===== src/rtl/car_scheduler.sv =====
// Elevator car controller: SCAN scheduling over latched in-car and hall requests,
// door timing, one-cycle clear pulses for served latches, and emergency stop freeze.
module car_scheduler #(
    parameter int BUTTONS_WIDTH    = 8,
    parameter int TRAVEL_CYCLES    = 4,
    parameter int DOOR_OPEN_CYCLES = 6
) (
    input  logic                     clk,
    input  logic                     an_reset,
    input  logic [BUTTONS_WIDTH-1:0] active_in_levels,
    input  logic [BUTTONS_WIDTH-2:0] active_out_up_levels,
    input  logic [BUTTONS_WIDTH-1:1] active_out_down_levels,
    input  logic                     emergency_stop,
    output logic [BUTTONS_WIDTH-1:0] inactivate_in_levels,
    output logic [BUTTONS_WIDTH-2:0] inactivate_out_up_levels,
    output logic [BUTTONS_WIDTH-1:1] inactivate_out_down_levels,
    output logic                     buttons_block,
    output logic [3:0]               current_floor,
    output logic                     direction,
    output logic                     moving,
    output logic                     door_open
);
    localparam int          W           = BUTTONS_WIDTH;
    localparam logic [15:0] TRAVEL_LOAD = 16'(TRAVEL_CYCLES - 1);
    localparam logic [15:0] DOOR_LOAD   = 16'(DOOR_OPEN_CYCLES - 1);
    localparam logic [3:0]  TOP_FLOOR   = 4'(W - 1);

    typedef enum logic [1:0] {S_IDLE, S_MOVING, S_DOOR_OPEN, S_STOPPED} state_t;

    state_t       r_state, r_saved, w_state_nxt, w_saved_nxt;
    logic [3:0]   r_floor, w_floor_nxt;
    logic         r_dir, w_dir_nxt;
    logic [15:0]  r_tcnt, w_tcnt_nxt, r_dcnt, w_dcnt_nxt;
    logic         r_moving, w_moving_nxt, r_door, w_door_nxt, r_block, w_block_nxt;
    logic [W-1:0] r_clr_in, w_clr_in_nxt;
    logic [W-2:0] r_clr_up, w_clr_up_nxt;
    logic [W-1:1] r_clr_dn, w_clr_dn_nxt;

    function automatic logic [W-1:0] f_onehot(input logic [3:0] f);
        f_onehot = '0;
        for (int unsigned i = 0; i < W; i++)
            if (4'(i) == f) f_onehot[i] = 1'b1;
    endfunction

    function automatic logic f_beyond(input logic [W-1:0] req, input logic [3:0] f, input logic up);
        f_beyond = 1'b0;
        for (int unsigned i = 0; i < W; i++) begin
            if (up && (4'(i) > f) && req[i]) f_beyond = 1'b1;
            if (!up && (4'(i) < f) && req[i]) f_beyond = 1'b1;
        end
    endfunction

    function automatic logic f_hall(input logic [W-2:0] up_v, input logic [W-1:1] dn_v,
                                    input logic [W-1:0] oh, input logic d);
        f_hall = d ? |(up_v & oh[W-2:0]) : |(dn_v & oh[W-1:1]);
    endfunction

    // A request whose clear pulse is in flight counts as already served.
    logic [W-1:0] w_in, w_req, w_oh_cur, w_oh_step, w_p_oh;
    logic [W-2:0] w_up;
    logic [W-1:1] w_dn;
    logic [3:0]   w_step;
    logic w_here, w_above, w_below, w_go_up, w_go_dn;
    logic w_in_cur, w_hd_cur, w_ho_cur, w_idle_dir, w_door_hit;
    logic w_in_step, w_hd_step, w_beyond_step, w_stop, w_arr_dir;
    logic w_p_en, w_p_dir;

    assign w_in       = active_in_levels & ~r_clr_in;
    assign w_up       = active_out_up_levels & ~r_clr_up;
    assign w_dn       = active_out_down_levels & ~r_clr_dn;
    assign w_req      = w_in | {1'b0, w_up} | {w_dn, 1'b0};
    assign w_oh_cur   = f_onehot(r_floor);
    assign w_here     = |(w_req & w_oh_cur);
    assign w_above    = f_beyond(w_req, r_floor, 1'b1);
    assign w_below    = f_beyond(w_req, r_floor, 1'b0);
    assign w_go_up    = w_above && (r_dir || !w_below);
    assign w_go_dn    = !w_go_up && w_below;
    assign w_in_cur   = |(w_in & w_oh_cur);
    assign w_hd_cur   = f_hall(w_up, w_dn, w_oh_cur, r_dir);
    assign w_ho_cur   = f_hall(w_up, w_dn, w_oh_cur, ~r_dir);
    assign w_idle_dir = (w_in_cur || w_hd_cur || !w_ho_cur) ? r_dir : ~r_dir;
    assign w_door_hit = w_in_cur || w_hd_cur;

    assign w_step        = r_dir ? ((r_floor == TOP_FLOOR) ? r_floor : r_floor + 4'd1)
                                 : ((r_floor == 4'd0) ? r_floor : r_floor - 4'd1);
    assign w_oh_step     = f_onehot(w_step);
    assign w_in_step     = |(w_in & w_oh_step);
    assign w_hd_step     = f_hall(w_up, w_dn, w_oh_step, r_dir);
    assign w_beyond_step = f_beyond(w_req, w_step, r_dir);
    assign w_stop        = w_in_step || w_hd_step || !w_beyond_step;
    // Reverse only when nothing is ahead and no same-direction hall call holds us here.
    assign w_arr_dir     = (w_step == TOP_FLOOR) ? 1'b0 :
                           (w_step == 4'd0) ? 1'b1 :
                           (!w_beyond_step && !w_hd_step) ? ~r_dir : r_dir;

    always_ff @(posedge clk) begin
        if (!an_reset) begin
            r_state  <= S_IDLE;
            r_saved  <= S_IDLE;
            r_floor  <= '0;
            r_dir    <= 1'b1;
            r_tcnt   <= '0;
            r_dcnt   <= '0;
            r_moving <= 1'b0;
            r_door   <= 1'b0;
            r_block  <= 1'b0;
            r_clr_in <= '0;
            r_clr_up <= '0;
            r_clr_dn <= '0;
        end else begin
            r_state  <= w_state_nxt;
            r_saved  <= w_saved_nxt;
            r_floor  <= w_floor_nxt;
            r_dir    <= w_dir_nxt;
            r_tcnt   <= w_tcnt_nxt;
            r_dcnt   <= w_dcnt_nxt;
            r_moving <= w_moving_nxt;
            r_door   <= w_door_nxt;
            r_block  <= w_block_nxt;
            r_clr_in <= w_clr_in_nxt;
            r_clr_up <= w_clr_up_nxt;
            r_clr_dn <= w_clr_dn_nxt;
        end
    end

    always_comb begin
        w_state_nxt = r_state;
        w_saved_nxt = r_saved;
        if (emergency_stop) begin
            w_state_nxt = S_STOPPED;
            if (r_state != S_STOPPED) w_saved_nxt = r_state;
        end else begin
            case (r_state)
                S_IDLE: begin
                    if (w_here)                   w_state_nxt = S_DOOR_OPEN;
                    else if (w_go_up || w_go_dn)  w_state_nxt = S_MOVING;
                end
                S_MOVING:    if (r_tcnt == '0 && w_stop) w_state_nxt = S_DOOR_OPEN;
                S_DOOR_OPEN: if (!w_door_hit && r_dcnt == '0) w_state_nxt = S_IDLE;
                S_STOPPED:   w_state_nxt = r_saved;
                default:     w_state_nxt = S_IDLE;
            endcase
        end
    end

    always_comb begin
        w_floor_nxt  = r_floor;
        w_dir_nxt    = r_dir;
        w_tcnt_nxt   = r_tcnt;
        w_dcnt_nxt   = r_dcnt;
        w_block_nxt  = 1'b0;
        w_moving_nxt = (w_state_nxt == S_MOVING);
        w_door_nxt   = (w_state_nxt == S_DOOR_OPEN);
        w_p_en       = 1'b0;
        w_p_oh       = w_oh_cur;
        w_p_dir      = r_dir;
        w_clr_in_nxt = '0;
        w_clr_up_nxt = '0;
        w_clr_dn_nxt = '0;
        if (emergency_stop) begin
            w_block_nxt  = 1'b1;
            w_moving_nxt = 1'b0;
            w_door_nxt   = r_door;
        end else begin
            case (r_state)
                S_IDLE: begin
                    if (w_here) begin
                        w_dir_nxt  = w_idle_dir;
                        w_dcnt_nxt = DOOR_LOAD;
                        w_p_en     = 1'b1;
                        w_p_dir    = w_idle_dir;
                    end else if (w_go_up) begin
                        w_dir_nxt  = 1'b1;
                        w_tcnt_nxt = TRAVEL_LOAD;
                    end else if (w_go_dn) begin
                        w_dir_nxt  = 1'b0;
                        w_tcnt_nxt = TRAVEL_LOAD;
                    end
                end
                S_MOVING: begin
                    if (r_tcnt == '0) begin
                        w_floor_nxt = w_step;
                        if (w_stop) begin
                            w_dir_nxt  = w_arr_dir;
                            w_dcnt_nxt = DOOR_LOAD;
                            w_p_en     = 1'b1;
                            w_p_oh     = w_oh_step;
                            w_p_dir    = w_arr_dir;
                        end else begin
                            w_tcnt_nxt = TRAVEL_LOAD;
                        end
                    end else begin
                        w_tcnt_nxt = r_tcnt - 16'd1;
                    end
                end
                S_DOOR_OPEN: begin
                    if (w_door_hit) begin
                        w_dcnt_nxt = DOOR_LOAD;
                        w_p_en     = 1'b1;
                    end else if (r_dcnt != '0) begin
                        w_dcnt_nxt = r_dcnt - 16'd1;
                    end
                end
                S_STOPPED: begin
                    if (r_saved == S_MOVING)    w_tcnt_nxt = TRAVEL_LOAD;
                    if (r_saved == S_DOOR_OPEN) w_dcnt_nxt = DOOR_LOAD;
                end
                default: ;
            endcase
        end
        if (w_p_en) begin
            w_clr_in_nxt = w_in & w_p_oh;
            w_clr_up_nxt = w_p_dir ? (w_up & w_p_oh[W-2:0]) : '0;
            w_clr_dn_nxt = w_p_dir ? '0 : (w_dn & w_p_oh[W-1:1]);
        end
    end

    assign inactivate_in_levels       = r_clr_in;
    assign inactivate_out_up_levels   = r_clr_up;
    assign inactivate_out_down_levels = r_clr_dn;
    assign buttons_block              = r_block;
    assign current_floor              = r_floor;
    assign direction                  = r_dir;
    assign moving                     = r_moving;
    assign door_open                  = r_door;
endmodule

===== config.mk =====
export PLATFORM = ihp-sg13g2
export DESIGN_NAME = car_scheduler
export DESIGN_NICKNAME = d
export VERILOG_FILES = /design/src/rtl/car_scheduler.sv
export SDC_FILE = /design/constraint.sdc
export NUM_CORES = 1
export LEC_CHECK = 0
export ABC_AREA = 1
export CORE_MARGIN = 22
export CORE_UTILIZATION = 40
export DETAILED_ROUTE_END_ITERATION = 6
export DONT_BUFFER_PORTS = 1
export GPL_TIMING_DRIVEN = 0
export SYNTH_ARGS = -nofsm -noshare
export SYNTH_HDL_FRONTEND = slang
export SYNTH_SLANG_ARGS = --single-unit
export TNS_END_PERCENT = 50

===== constraint.sdc =====
create_clock -name clk -period 4.55 [get_ports clk]
set_clock_uncertainty 0.2 [all_clocks]
set_input_delay 0 -clock clk [delete_from_list [all_inputs] [get_ports clk]]
set_output_delay 0 -clock clk [all_outputs]
set_load 0.005 [all_outputs]

=== Word level (Yosys, flattened, before mapping) ===
Index checks and enable logic that the tools add are counted.

* Flip-flop bits (word level): 66

* Add/subtract/negate cells: 4
* Order comparisons: 30
* Mux-type cells: 96
* Bitwise logic cells: 22
* Equality and inequality tests: 34
* Reductions and logical operators: 87

{| class="wikitable"
|+ Operators by type and width
! cell !! count
|-
| $mux 16 || 12
|-
| $mux 1 || 66
|-
| $pmux 16 s4 || 1
|-
| $and 7x7->7 || 8
|-
| $logic_and 1x1->1 || 50
|-
| $pmux 16 s3 || 1
|-
| $and 8x8->8 || 5
|-
| $eq 3x4->1 const A || 8
|-
| $gt 3x4->1 const A || 8
|-
| $logic_not 16->1 || 2
|-
| $lt 3x4->1 const A || 8
|-
| $mux 8 || 4
|-
| $sub 16x1->16 const B || 2
|-
| $reduce_or 7->1 || 4
|-
| $reduce_or 8->1 || 3
|-
| $eq 2x4->1 const A || 4
|-
| $gt 2x4->1 const A || 4
|-
| $lt 1x4->1 const A || 4
|-
| $lt 2x4->1 const A || 4
|-
| $reduce_bool 16->1 || 1
|-
| $ne 2x2->1 const B || 7
|-
| $not 7->7 || 2
|-
| $mux 4 || 3
|-
| $reduce_and 6->1 || 2
|-
| 27 further kinds || 60
|}

=== Longest topological paths before layout ===
Gate-level depths: netlist (run 1).

* Word-level depth: 31
* Depth in mapped cells: 25

=== Worst setup path after synthesis (run 1) ===
No wires, ideal clock.

* Path kind: register to register
* From: register r_dcnt[0] (netlist name)
* To: register r_tcnt[1]
* Arrival time: 1.924 ns
* Path buffers: 2
* Required time: 4.224 ns
* Stages on the path, launching flop included: 23
* Setup slack: 2.300 ns
* Path through: dfrbpq_1 > nor2_2 > nand3b_1 > nor2_1 > nand2b_2 > nor2_1 > nand2b_2 > nor2_1 > nand2b_2 > nor2_1 > nand2b_2 > nor2_1 > nand2b_2 > nor2_2 > a21oi_1 > nor3_1 > nor2b_2 > nand2_1 > buf_4 > inv_4 > buf_8 > nand2_1 > a21oi_1

{| class="wikitable"
|+ RTL lines
! what !! line !! text
|-
| to (signal assigned) || 115 || <nowiki>r_tcnt <= w_tcnt_nxt;</nowiki>
|-
| to (decl) || 33 || <nowiki>logic [15:0] r_tcnt, w_tcnt_nxt, r_dcnt, w_dcnt_nxt;</nowiki>
|}

=== Final worst setup path (run 1) ===
* From: register r_dir (netlist: direction)
* To: register r_clr_dn (netlist bit inactivate_out_down_levels[4])

* Word-level cells in the longest chain between the ends: 29

{| class="wikitable"
|+ Ends and longest elaborated chain
! what !! line !! text
|-
| from (decl) || 32 || <nowiki>logic r_dir, w_dir_nxt;</nowiki>
|-
| from (signal assigned) || 114 || <nowiki>r_dir <= w_dir_nxt;</nowiki>
|-
| $mux 4 || 84 || <nowiki>assign w_step = r_dir ? ((r_floor == TOP_FLOOR) ? r_floor : r_floor + 4'd1)</nowiki>
|-
| $lt 1x4->1 || 49 || <nowiki>if (!up && (4'(i) < f) && req[i]) f_beyond = 1'b1;</nowiki>
|-
| $logic_and 1x1->1 (2 in series) || 49 ||
|-
| $mux 1 || 49 ||
|-
| $mux 1 || 48 || <nowiki>if (up && (4'(i) > f) && req[i]) f_beyond = 1'b1;</nowiki>
|-
| $mux 1 || 49 ||
|-
| $mux 1 || 48 ||
|-
| $mux 1 || 49 ||
|-
| [... 11 more ...] || - ||
|-
| $logic_and 1x1->1 || 94 || <nowiki>(!w_beyond_step && !w_hd_step) ? ~r_dir : r_dir;</nowiki>
|-
| $mux 1 || 94 ||
|-
| $mux 1 || 93 || <nowiki>(w_step == 4'd0) ? 1'b1 :</nowiki>
|-
| $mux 1 || 92 || <nowiki>assign w_arr_dir = (w_step == TOP_FLOOR) ? 1'b0 :</nowiki>
|-
| $mux 1 (2 in series) || - ||
|-
| $pmux 1 s2 || 165 || <nowiki>case (r_state)</nowiki>
|-
| $mux 1 || 160 || <nowiki>if (emergency_stop) begin</nowiki>
|-
| $reduce_or 3->1 (no line) || - ||
|-
| to (signal assigned) || 122 || <nowiki>r_clr_dn <= w_clr_dn_nxt;</nowiki>
|-
| to (decl) || 37 || <nowiki>logic [W-1:1] r_clr_dn, w_clr_dn_nxt;</nowiki>
|}

Parallel ways exist; a longest one is shown, timed or not.
A chain may end at the register's enable or synchronous reset.

==> results of run 1 <==
power groups by stage:
stage / registers (W) / logic (W) / clock network, W
5_1_grt: 0.000879 / 0.000544 / 0.000795
3_3_place_gp: 0.000879 / 0.000441 / 0
4_1_cts: 0.000875 / 0.000482 / 0.000769
3_5_place_dp: 0.000881 / 0.000464 / 0
2_1_floorplan: 0.000874 / 0.000359 / 0
6_report: 0.000874 / 0.000486 / 0.000757
cell usage after synthesis, types with 6 or more instances:
cell type,n
nand2b_2,10
nand2b_1,12
nand3_1,41
buf_1,9
nor3_1,38
a22oi_1,6
nor2b_1,30
nor2_1,103
nor2_2,14
dfrbpq_1,66
nand2_1,129
o21ai_1,26
nand2_2,8
inv_1,74
a21oi_1,64
worst max-delay path: cells and delay by family, from the launching register on:
family / cells / cell delay [ns]
buf+inv: 9 / 1.43
simple gates: 13 / 1.40
flops: 1 / 0.19
compound gates: 1 / 0.14
stage by stage:
| step | cell area (um^2) | cells |
|---|---|---|
| global route | 10300 | 823 |
| detailed placement | 8960 | 763 |
| CTS | 10300 | 823 |
| floorplan | 8840 | 746 |
| global placement | 8840 | 746 |
| finish | 10300 | 823 |
path summary, 6_finish.rpt:
path / from / endpoint / slack, ns / depth (start not counted)
min: active_in_levels[7] / inactivate_in_levels[7] / 0.005 / 3
max: direction / inactivate_out_down_levels[4] / 1.05 / 23
min reg2reg: r_dcnt[15] / r_dcnt[15] / 0.08 / 2
max reg2reg: direction / inactivate_out_down_levels[4] / 1.05 / 23
kinds of logic (layout without fill, tap and decap cells):
logic type	after synthesis	in the layout	share of synthesized area, %
AOI/OAI and AO/OA	101	101	11.4
xor gates and xnor gates	3	3	0.521
buffers and inverters	101	178	8.24
DFF	66	66	38.7
other	1	66	0.0868
and+or+nand+nor	409	409	41.1
flip-flops by register name (all words and copies together) (netlist names):
name	cells
buttons_block	1
current_floor	4
direction	1
door_open	1
inactivate_in_levels	8
inactivate_out_down_levels	7
inactivate_out_up_levels	7
moving	1
r_dcnt	16
r_saved	2
r_state	2
r_tcnt	16
cell type report:
cell class / count / area (um^2) / share of cell area [%]
Multi-Input combinational cell: 513 / 4430 / 43.2
Sequential cell: 66 / 3230 / 31.5
Clock buffer: 17 / 749 / 7.30
Timing Repair Buffer: 46 / 597 / 5.82
Tie cell: 66 / 479 / 4.67
Inverter: 80 / 450 / 4.39
Buffer: 21 / 240 / 2.33
Clock inverter: 14 / 76.2 / 0.743
per-layer routing:
layer,up-vias,share of wire [%]
Metal1,2455,-
Metal2,2146,54
Metal3,192,41
Metal4,3,5.3
Metal5,-,0.054
placed cells by master, fill, tap and decap left out, drive strengths merged:
master,instances
a221oi,3
a22oi,6
o21ai,26
a21o,1
and3,2
and2,5
nand3b,3
xnor2,3
buf,55
nand4,5
or2,1
nor3,40
nor2b,31
nand3,41
a21oi,65
dlygate4sd3,29
nor4,5
nor2,117
nand2,137
dfrbpq,66
inv,94
nand2b,22
tiehi,66
==> impl_metrics.py, run 1 <==
metrics = {
    "setup_path": {
        "critical_path.max_stage_delay_ns": 0.39,
        "setup.worst_path.start_class": "register",
        "cp.required_ns": 4.52,
        "cp_cell_sequence": "buf_2 -> buf_1 -> inv_1 -> buf_2 -> buf_1 -> nand2_1 -> nand2_1 -> nand2_2 -> inv_2 -> nor2_1 -> nand2_1 -> nor2_1 -> nor3_1 -> nand2_1 -> nand2_1 -> nand4_1 -> nand2_2 -> buf_8 -> buf_1 -> o21ai_1 -> nor2_1 -> nor2b_1 -> dlygate4sd3_1",
        "crit_fanout": 8,
        "cp_data_arrival_time_ns": 3.48,
        "timing.critical_path.mode_cell": "nand2_1",
        "timing.critical_path.slowest_stage_cell": "dlygate4sd3_1",
        "criticalPathCategory": "register to register",
        "end_kind": "register",
    },
    "synth": {
        "synth_ff_type": "dfrbpq_1",
        "synth-warning-count": 1,
        "syn-instance-count": 681,
        "synth.cell_area_um2": 8360,
        "number_of_unique_standard_cell_types_used_by_synthesis": 33,
        "post_synth_main_area_contributors": "dfrbpq_1, nand2_1, nor2_1",
        "cell_type_contributing_the_most_total_cell_area_after_synthesis": "dfrbpq_1",
        "synth-seq-area-share_pct": 38.7,
        "synth.ff_latch_count": 66,
        "synth.avg_cell_area_um2": 12.3,
        "synthDominantCellAreaShare_pct": 38.7,
    },
    "route": {
        "detailroute.wirelength.metal4_um": 980,
        "detailedRoute.firstIterationViolations": 331,
        "drt_drc_violations_left": 0,
        "via_per_inst": 5.83,
        "drt_pre_antenna_iters": 4,
        "drt.antenna.violating_nets": 0,
        "num_vias": 4796,
        "detail_route.wirelength.metal2_mm": 9.94,
        "routedWlPerCell_um": 22.4,
        "total_wirelength_of_the_detailed_routed_design_mm": 18.5,
        "length_of_routed_metal3_wiring_mm": 7.53,
    },
    "power_and_ir_drop": {
        "power.share.switching_pct": 26.6,
        "switchingPower_w": 0.000563,
        "p_per_area_nw_per_um2": 206,
        "static_leakage_nw": 705,
        "pwr-share-clk_pct": 35.8,
        "power.ir.vdd_worst_v": 0.00480,
        "combinational_cell_fraction_of_total_power_pct": 23.0,
        "pwr-share-seq_pct": 41.3,
        "p_int_w": 0.00155,
        "total_power_w": 0.00212,
    },
    "flow_run": {
        "number_of_maximum_capacitance_violations": 0,
    },
    "clocking": {
        "postCtsResizedCells": 0,
        "cts_hold_buf": 29,
        "cts_num_sinks": 66,
        "cts_htree_levels": 4,
        "clk_latency_ns": 0.30,
        "ctsRootBufferMaster": "buf_8",
        "clock_path_buffers": 2,
        "cts_tree": "built",
        "clkTransAtPathRegs_ns": 0.03,
        "cts_setup_buffers": 0,
        "cts-buffers-inserted": 17,
    },
    "die": {
        "taps": 0,
        "start_util_pct": 40.3,
        "die_height_um": 189,
        "floorplan.io_pins": 55,
        "fp.dieArea_um2": 35600,
        "die_width_um": 189,
        "floorplan.rows": 38,
        "std_cell_core_area_um2": 20800,
    },
    "global_route": {
        "first_pass_grt_wire_length_mm": 29.1,
        "grt_start_max_net_pins": 17,
        "grt_busiest_layer": "Metal2",
        "grtUsagemetal3_pct": 10.5,
        "grt_use_metal4_pct": 0.226,
        "first_global_vias": 4620,
        "residual_overflow_from_global_routing": 0,
        "grt_use_total_pct": 7.02,
        "antenna_found_initial": 0,
        "use_metal2_pct": 18.3,
    },
    "cells_and_area": {
        "final_util_pct": 49.4,
        "num-fill-cells": 1261,
        "diodes": 0,
        "share_of_final_layout_standard_cells_stronger_than_drive_strength_1_pct": 8.63,
        "area.growth.synth_to_final_pct": 22.6,
        "layout.nets": 836,
    },
    "sta": {
        "worst_slew_slack_as_a_fraction_of_its_limit_pct": 86.1,
        "max_fanout_violation_count": 1,
        "setup_total_negative_slack_ns": 0,
        "period_minus_slack_ns": 3.50,
        "timing.fmax_mhz": 286,
        "fin_crit_sh_pct": 77.0,
        "final-max-slew-violation-count": 0,
        "timing_hold_violations_final": 0,
        "fin_hold_ws_ns": 0.00488,
        "grt_setup_unrepaired": "no",
        "final.setup.worst_slack_ns": 1.05,
        "max_slew.worst_pin.slew_ns": 0.348,
        "setup_viol": 0,
    },
    "placed_design": {
        "globalplace.congestion": 0.550,
        "dp_hpwl_mm": 14.6,
        "port_buffers": 0,
        "preCtsSetupSlack_ns": 1.18,
    },
    "status": {
        "violations_in_the_final_reports": "fanout limit",
        "outcome": "complete, but fails checks",
    },
    "worst_hold_path": {
        "hold_path.class": "primary input to register",
    },
}
Power figures use the tool's default switching activity.
==> run 2: changes to the inputs <==
==> constraint.sdc (replaced) <==
create_clock -name clk -period 3.61 [get_ports clk]
set_clock_uncertainty 0.2 [all_clocks]
set_input_delay 0 -clock clk [delete_from_list [all_inputs] [get_ports clk]]
set_output_delay 0 -clock clk [all_outputs]
set_load 0.005 [all_outputs]
==> impl_metrics.py, run 2 (synthesis results as in run 1) <==
metrics = {
    "status": {
        "outcome": "complete, but fails checks",
        "violations_in_the_final_reports": "fanout limit",
    },
    "route": {
        "drt_drc_violations_left": 0,
        "detail_route.wirelength.metal2_mm": 10.2,
        "routedWlPerCell_um": 22.5,
        "detailedRoute.firstIterationViolations": 344,
        "drt_pre_antenna_iters": 5,
        "via_per_inst": 5.77,
        "num_vias": 4810,
        "total_wirelength_of_the_detailed_routed_design_mm": 18.7,
        "length_of_routed_metal3_wiring_mm": 7.57,
        "detailroute.wirelength.metal4_um": 894,
        "drt.antenna.violating_nets": 0,
    },
    "clocking": {
        "clock_path_buffers": 2,
        "cts_htree_levels": 4,
        "clk_latency_ns": 0.30,
        "clkTransAtPathRegs_ns": 0.03,
        "ctsRootBufferMaster": "buf_8",
        "cts-buffers-inserted": 17,
        "cts_tree": "built",
        "cts_num_sinks": 66,
    },
    "global_route": {
        "first_global_vias": 4620,
        "grt_use_total_pct": 7.02,
        "first_pass_grt_wire_length_mm": 29.1,
        "antenna_found_initial": 0,
        "residual_overflow_from_global_routing": 0,
        "grt_start_max_net_pins": 17,
    },
    "sta": {
        "setup_total_negative_slack_ns": 0,
        "period_minus_slack_ns": 3.39,
        "timing.fmax_mhz": 295,
        "max_slew.worst_pin.slew_ns": 0.320,
        "grt_setup_unrepaired": "no",
        "final-max-slew-violation-count": 0,
        "max_fanout_violation_count": 1,
        "worst_slew_slack_as_a_fraction_of_its_limit_pct": 87.2,
        "timing_hold_violations_final": 0,
        "setup_viol": 0,
        "fin_crit_sh_pct": 93.9,
    },
    "worst_hold_path": {
        "hold_path.class": "primary input to register",
        "holdPathStages": 3,
    },
    "cells_and_area": {
        "num-fill-cells": 1260,
        "mostFrequentLayoutCell": "nand2_1",
        "layout.nets": 846,
        "diodes": 0,
        "area.growth.synth_to_final_pct": 23.8,
        "layout_common_cells": "nand2_1, nor2_1, inv_1",
        "share_of_final_layout_standard_cells_stronger_than_drive_strength_1_pct": 9.24,
        "final_util_pct": 49.9,
    },
    "setup_path": {
        "cp_cell_sequence": "buf_1 -> buf_1 -> nor2_1 -> nand2_1 -> nor2_1 -> inv_1 -> nand3_1 -> buf_4 -> nand2_1 -> nor2_1 -> nand2_1 -> o21ai_1 -> nor2_1 -> nand2_1 -> nand2_1 -> nand4_1 -> buf_2 -> nand2_2 -> buf_8 -> buf_1 -> o21ai_1 -> nor2_1 -> nor2b_1 -> dlygate4sd3_1",
        "criticalPathCategory": "register to register",
        "end_kind": "register",
        "timing.critical_path.slowest_stage_cell": "dlygate4sd3_1",
        "critical_path.max_stage_delay_ns": 0.39,
        "cp_data_arrival_time_ns": 3.36,
        "cp.required_ns": 3.58,
        "crit_fanout": 8,
        "setup.worst_path.start_class": "register",
        "worst-r2r-cell-count": 24,
    },
    "die": {
        "die_height_um": 189,
        "start_util_pct": 40.3,
        "taps": 0,
        "die_width_um": 189,
        "std_cell_core_area_um2": 20800,
        "fp.dieArea_um2": 35600,
        "floorplan.rows": 38,
        "floorplan.io_pins": 55,
    },
    "placed_design": {
        "dp_hpwl_mm": 14.6,
        "globalplace.congestion": 0.550,
        "port_buffers": 0,
    },
    "power_and_ir_drop": {
        "p_per_area_nw_per_um2": 259,
        "static_leakage_nw": 699,
        "power.ir.vdd_worst_v": 0.00606,
    },
    "flow_run": {
        "number_of_maximum_capacitance_violations": 0,
    },
}
==> run 2: worst paths after layout <==
path	from	endpoint	slack [ns]
max	current_floor[3]	inactivate_out_down_levels[4]	0.22
min	active_in_levels[7]	inactivate_in_levels[7]	0.008
max reg2reg	current_floor[3]	inactivate_out_down_levels[4]	0.22
min reg2reg	r_dcnt[15]	r_dcnt[15]	0.08
==> run 2: worst max-delay path: cells and delay by family, from the launching register on <==
family	cells	cell delay (ns)
AND/OR/NAND/NOR	14	1.37
buffers and inverters	8	1.20
AO/OA/AOI/OAI	2	0.26
flip-flops	1	0.20
==> run 2: power breakdown <==
part	internal (W)	switching, W
clock	0.000674	0.000279
sequential	0.00107	0.0000305
combinational	0.000219	0.000405
total	0.00196	0.000715
==> run 2: routing by layer <==
metal | vias up | GRT usage, % | part of all wire, %
Metal5 | - | 0 | 0.053
Metal4 | 2 | 0.226 | 4.8
Metal3 | 209 | 10.5 | 40
Metal2 | 2123 | 18.3 | 55
Metal1 | 2476 | - | -
==> run 2: repair_timing <==
item                       4_1_cts  5_1_grt
gates resized for setup          0        4
hold buffers                    29        0
hold endpoints to repair        32        0
setup endpoints to repair        0       14
setup buffers                    0       10
==> run 2: cell type report <==
cell class              count  area, um^2  area share [%]
multi-input cells         513        4450            42.9
flip-flops and latches     66        3230            31.2
clock buffers              17         749            7.24
repair buffers             56         682            6.59
tie cells                  66         479            4.63
inverters                  80         450            4.35
plain buffers              21         240            2.31
clock inverters            14        76.2           0.736
==> run 2: through the flow <==
stage               hold slack [ns]  area [um^2]  worst slack, ns  total power [W]  cells
finish                      0.00814        10400            0.219          0.00268    833
global route                 0.0111        10400           0.0236          0.00281    833
CTS                         0.00307        10300            0.140          0.00268    823
detailed placement          -0.0755         8960            0.242          0.00170    763
global placement            -0.0798         8840            0.770          0.00166    746
floorplan                   -0.0976         8840             1.36          0.00155    746
==> run 3: changes to the inputs <==
--- a/config.mk
+++ b/config.mk
@@ -6,11 +6,11 @@
 export NUM_CORES = 1
 export LEC_CHECK = 0
 export ABC_AREA = 1
+export CAP_MARGIN = 20
 export CORE_MARGIN = 22
 export CORE_UTILIZATION = 40
 export DETAILED_ROUTE_END_ITERATION = 6
 export DONT_BUFFER_PORTS = 1
-export GPL_TIMING_DRIVEN = 0
 export SYNTH_ARGS = -nofsm -noshare
 export SYNTH_HDL_FRONTEND = slang
 export SYNTH_SLANG_ARGS = --single-unit
==> impl_metrics.py, run 3 (synthesis results as in run 1) <==
metrics = {
    "power_and_ir_drop": {
        "power.share.switching_pct": 26.3,
        "pwr-share-seq_pct": 42.1,
        "p_int_w": 0.00194,
        "switchingPower_w": 0.000692,
        "pwr-share-clk_pct": 35.8,
        "p_per_area_nw_per_um2": 262,
        "combinational_cell_fraction_of_total_power_pct": 22.1,
        "static_leakage_nw": 716,
        "power.ir.vdd_worst_v": 0.00795,
    },
    "cells_and_area": {
        "layout.nets": 819,
        "multi_input_area_um2": 4430,
        "num-fill-cells": 1272,
        "diodes": 0,
        "mostFrequentLayoutCell": "nand2_1",
        "layout_common_cells": "nand2_1, nor2_1, inv_1",
        "share_of_final_layout_standard_cells_stronger_than_drive_strength_1_pct": 7.32,
        "ff_latch_area_um2": 3230,
        "area.growth.synth_to_final_pct": 19.9,
    },
    "placed_design": {
        "globalplace.congestion": 0.524,
        "port_buffers": 0,
        "preCtsSetupSlack_ns": 0.539,
        "dp_hpwl_mm": 14.3,
    },
    "clocking": {
        "ctsRootBufferMaster": "buf_8",
        "cts_htree_levels": 4,
        "postCtsResizedCells": 0,
        "clk_latency_ns": 0.29,
        "cts-buffers-inserted": 17,
        "cts_hold_buf": 27,
        "clock_path_buffers": 2,
        "clkTransAtPathRegs_ns": 0.03,
        "cts_num_sinks": 66,
        "cts_setup_buffers": 0,
        "cts_tree": "built",
    },
    "status": {
        "outcome": "complete, but fails checks",
        "violations_in_the_final_reports": "fanout limit",
    },
    "setup_path": {
        "crit_fanout": 8,
        "end_kind": "register",
        "cp_data_arrival_time_ns": 3.13,
        "critical_path.max_stage_delay_ns": 0.27,
        "timing.reg2reg.setup_slack_ns": 0.45,
        "path_delay_family": "simple AND/OR/NAND/NOR gates",
        "timing.critical_path.buf_inv": 3,
        "cp_cell_sequence": "buf_1 -> nand2_2 -> nor2_1 -> nor2_1 -> nor2_2 -> nand3_1 -> nor2_2 -> nand2_1 -> nand2_1 -> nand2_1 -> nor2_1 -> nand2_1 -> nand2_1 -> nand2b_1 -> nand4_1 -> nand2_2 -> buf_1 -> buf_1 -> o21ai_1 -> nand2_1 -> nor2_1 -> and2_1",
        "cp.required_ns": 3.59,
        "setup.worst_path.start_class": "register",
        "timing.critical_path.mode_cell": "nand2_1",
        "criticalPathCategory": "register to register",
        "timing.critical_path.slowest_stage_cell": "nand3_1",
    },
    "die": {
        "taps": 0,
        "start_util_pct": 40.3,
        "floorplan.rows": 38,
        "std_cell_core_area_um2": 20800,
        "die_width_um": 189,
        "fp.dieArea_um2": 35600,
        "floorplan.io_pins": 55,
        "die_height_um": 189,
    },
    "sta": {
        "worst_slew_slack_as_a_fraction_of_its_limit_pct": 85.2,
        "fin_crit_sh_pct": 87.4,
        "final.setup.worst_slack_ns": 0.455,
        "timing_hold_violations_final": 0,
        "max_fanout_violation_count": 1,
        "max_slew.worst_pin.slew_ns": 0.371,
        "grt_setup_unrepaired": "no",
        "setup_viol": 0,
        "period_minus_slack_ns": 3.16,
        "final-max-slew-violation-count": 0,
        "timing.fmax_mhz": 317,
        "setup_total_negative_slack_ns": 0,
    },
    "worst_hold_path": {
        "hold_path.class": "primary input to register",
    },
    "global_route": {
        "first_pass_grt_wire_length_mm": 28.8,
        "grt_use_total_pct": 6.91,
        "residual_overflow_from_global_routing": 0,
        "antenna_found_initial": 0,
        "grt_start_max_net_pins": 17,
        "first_global_vias": 4537,
    },
    "route": {
        "via_per_inst": 5.83,
        "drt_pre_antenna_iters": 5,
        "num_vias": 4698,
        "drt_drc_violations_left": 0,
        "detailedRoute.firstIterationViolations": 283,
        "total_wirelength_of_the_detailed_routed_design_mm": 18.1,
        "drt.antenna.violating_nets": 0,
        "routedWlPerCell_um": 22.5,
    },
    "flow_run": {
        "number_of_maximum_capacitance_violations": 0,
    },
}
run 3: cell types whose count changed in the layout (fill, tap and decap cells not counted), sizes merged:
cell,change
dlygate4sd3,-2
buf,-25
run 3: path summary, 6_finish.rpt:
kind | start | end | cells past startpoint
hold / removal | active_out_down_levels[2] | inactivate_out_down_levels[2] | 3
hold reg to reg | r_dcnt[15] | r_dcnt[15] | 2
setup / recovery | current_floor[1] | inactivate_out_up_levels[2] | 22
setup reg to reg | current_floor[1] | inactivate_out_up_levels[2] | 22
run 3: routing by layer:
metal | share of wire (%) | vias to the layer above | global-route usage [%] | wire length [um]
Metal4 | 5.0 | 5 | 0.0503 | 909
Metal3 | 41 | 169 | 10.5 | 7500
Metal1 | - | 2417 | - | -
Metal5 | 0.31 | - | 0 | 56
Metal2 | 53 | 2107 | 18.0 | 9650
run 3: metrics by stage:
step	power, W	hold slack [ns]	instances	utilization (%)	area, um^2
floorplan	0.00155	-0.0976	746	-	8840
global route	0.00275	0.0824	806	48.3	10000
global placement	0.00165	-0.0986	747	42.2	8760
detailed placement	0.00166	-0.0973	747	42.2	8760
CTS	0.00264	0.0310	805	48.3	10000
finish	0.00263	0.0597	806	48.3	10000
run 3: power groups by stage:
stage	Sequential, W	Combinational, W	Clock [W]
after floorplan	0.00110	0.000453	0
final	0.00111	0.000581	0.000942
after CTS	0.00111	0.000573	0.000960
after detailed placement	0.00111	0.000549	0
after global placement	0.00111	0.000539	0
after global routing	0.00111	0.000651	0.000991
run 3: final cells by class:
| type | count | area share, % |
|---|---|---|
| Tie cell | 66 | 4.78 |
| Inverter | 80 | 4.49 |
| Clock buffer | 17 | 7.47 |
| Multi-Input combinational cell | 513 | 44.2 |
| Timing Repair Buffer | 50 | 6.06 |
| Sequential cell | 66 | 32.2 |
| Clock inverter | 14 | 0.760 |
run 3: worst min-delay path: stages:
cell	delay [ns]
dlygate4sd3_1	0.36
nand2b_1	0.09
nor3_1	0.06
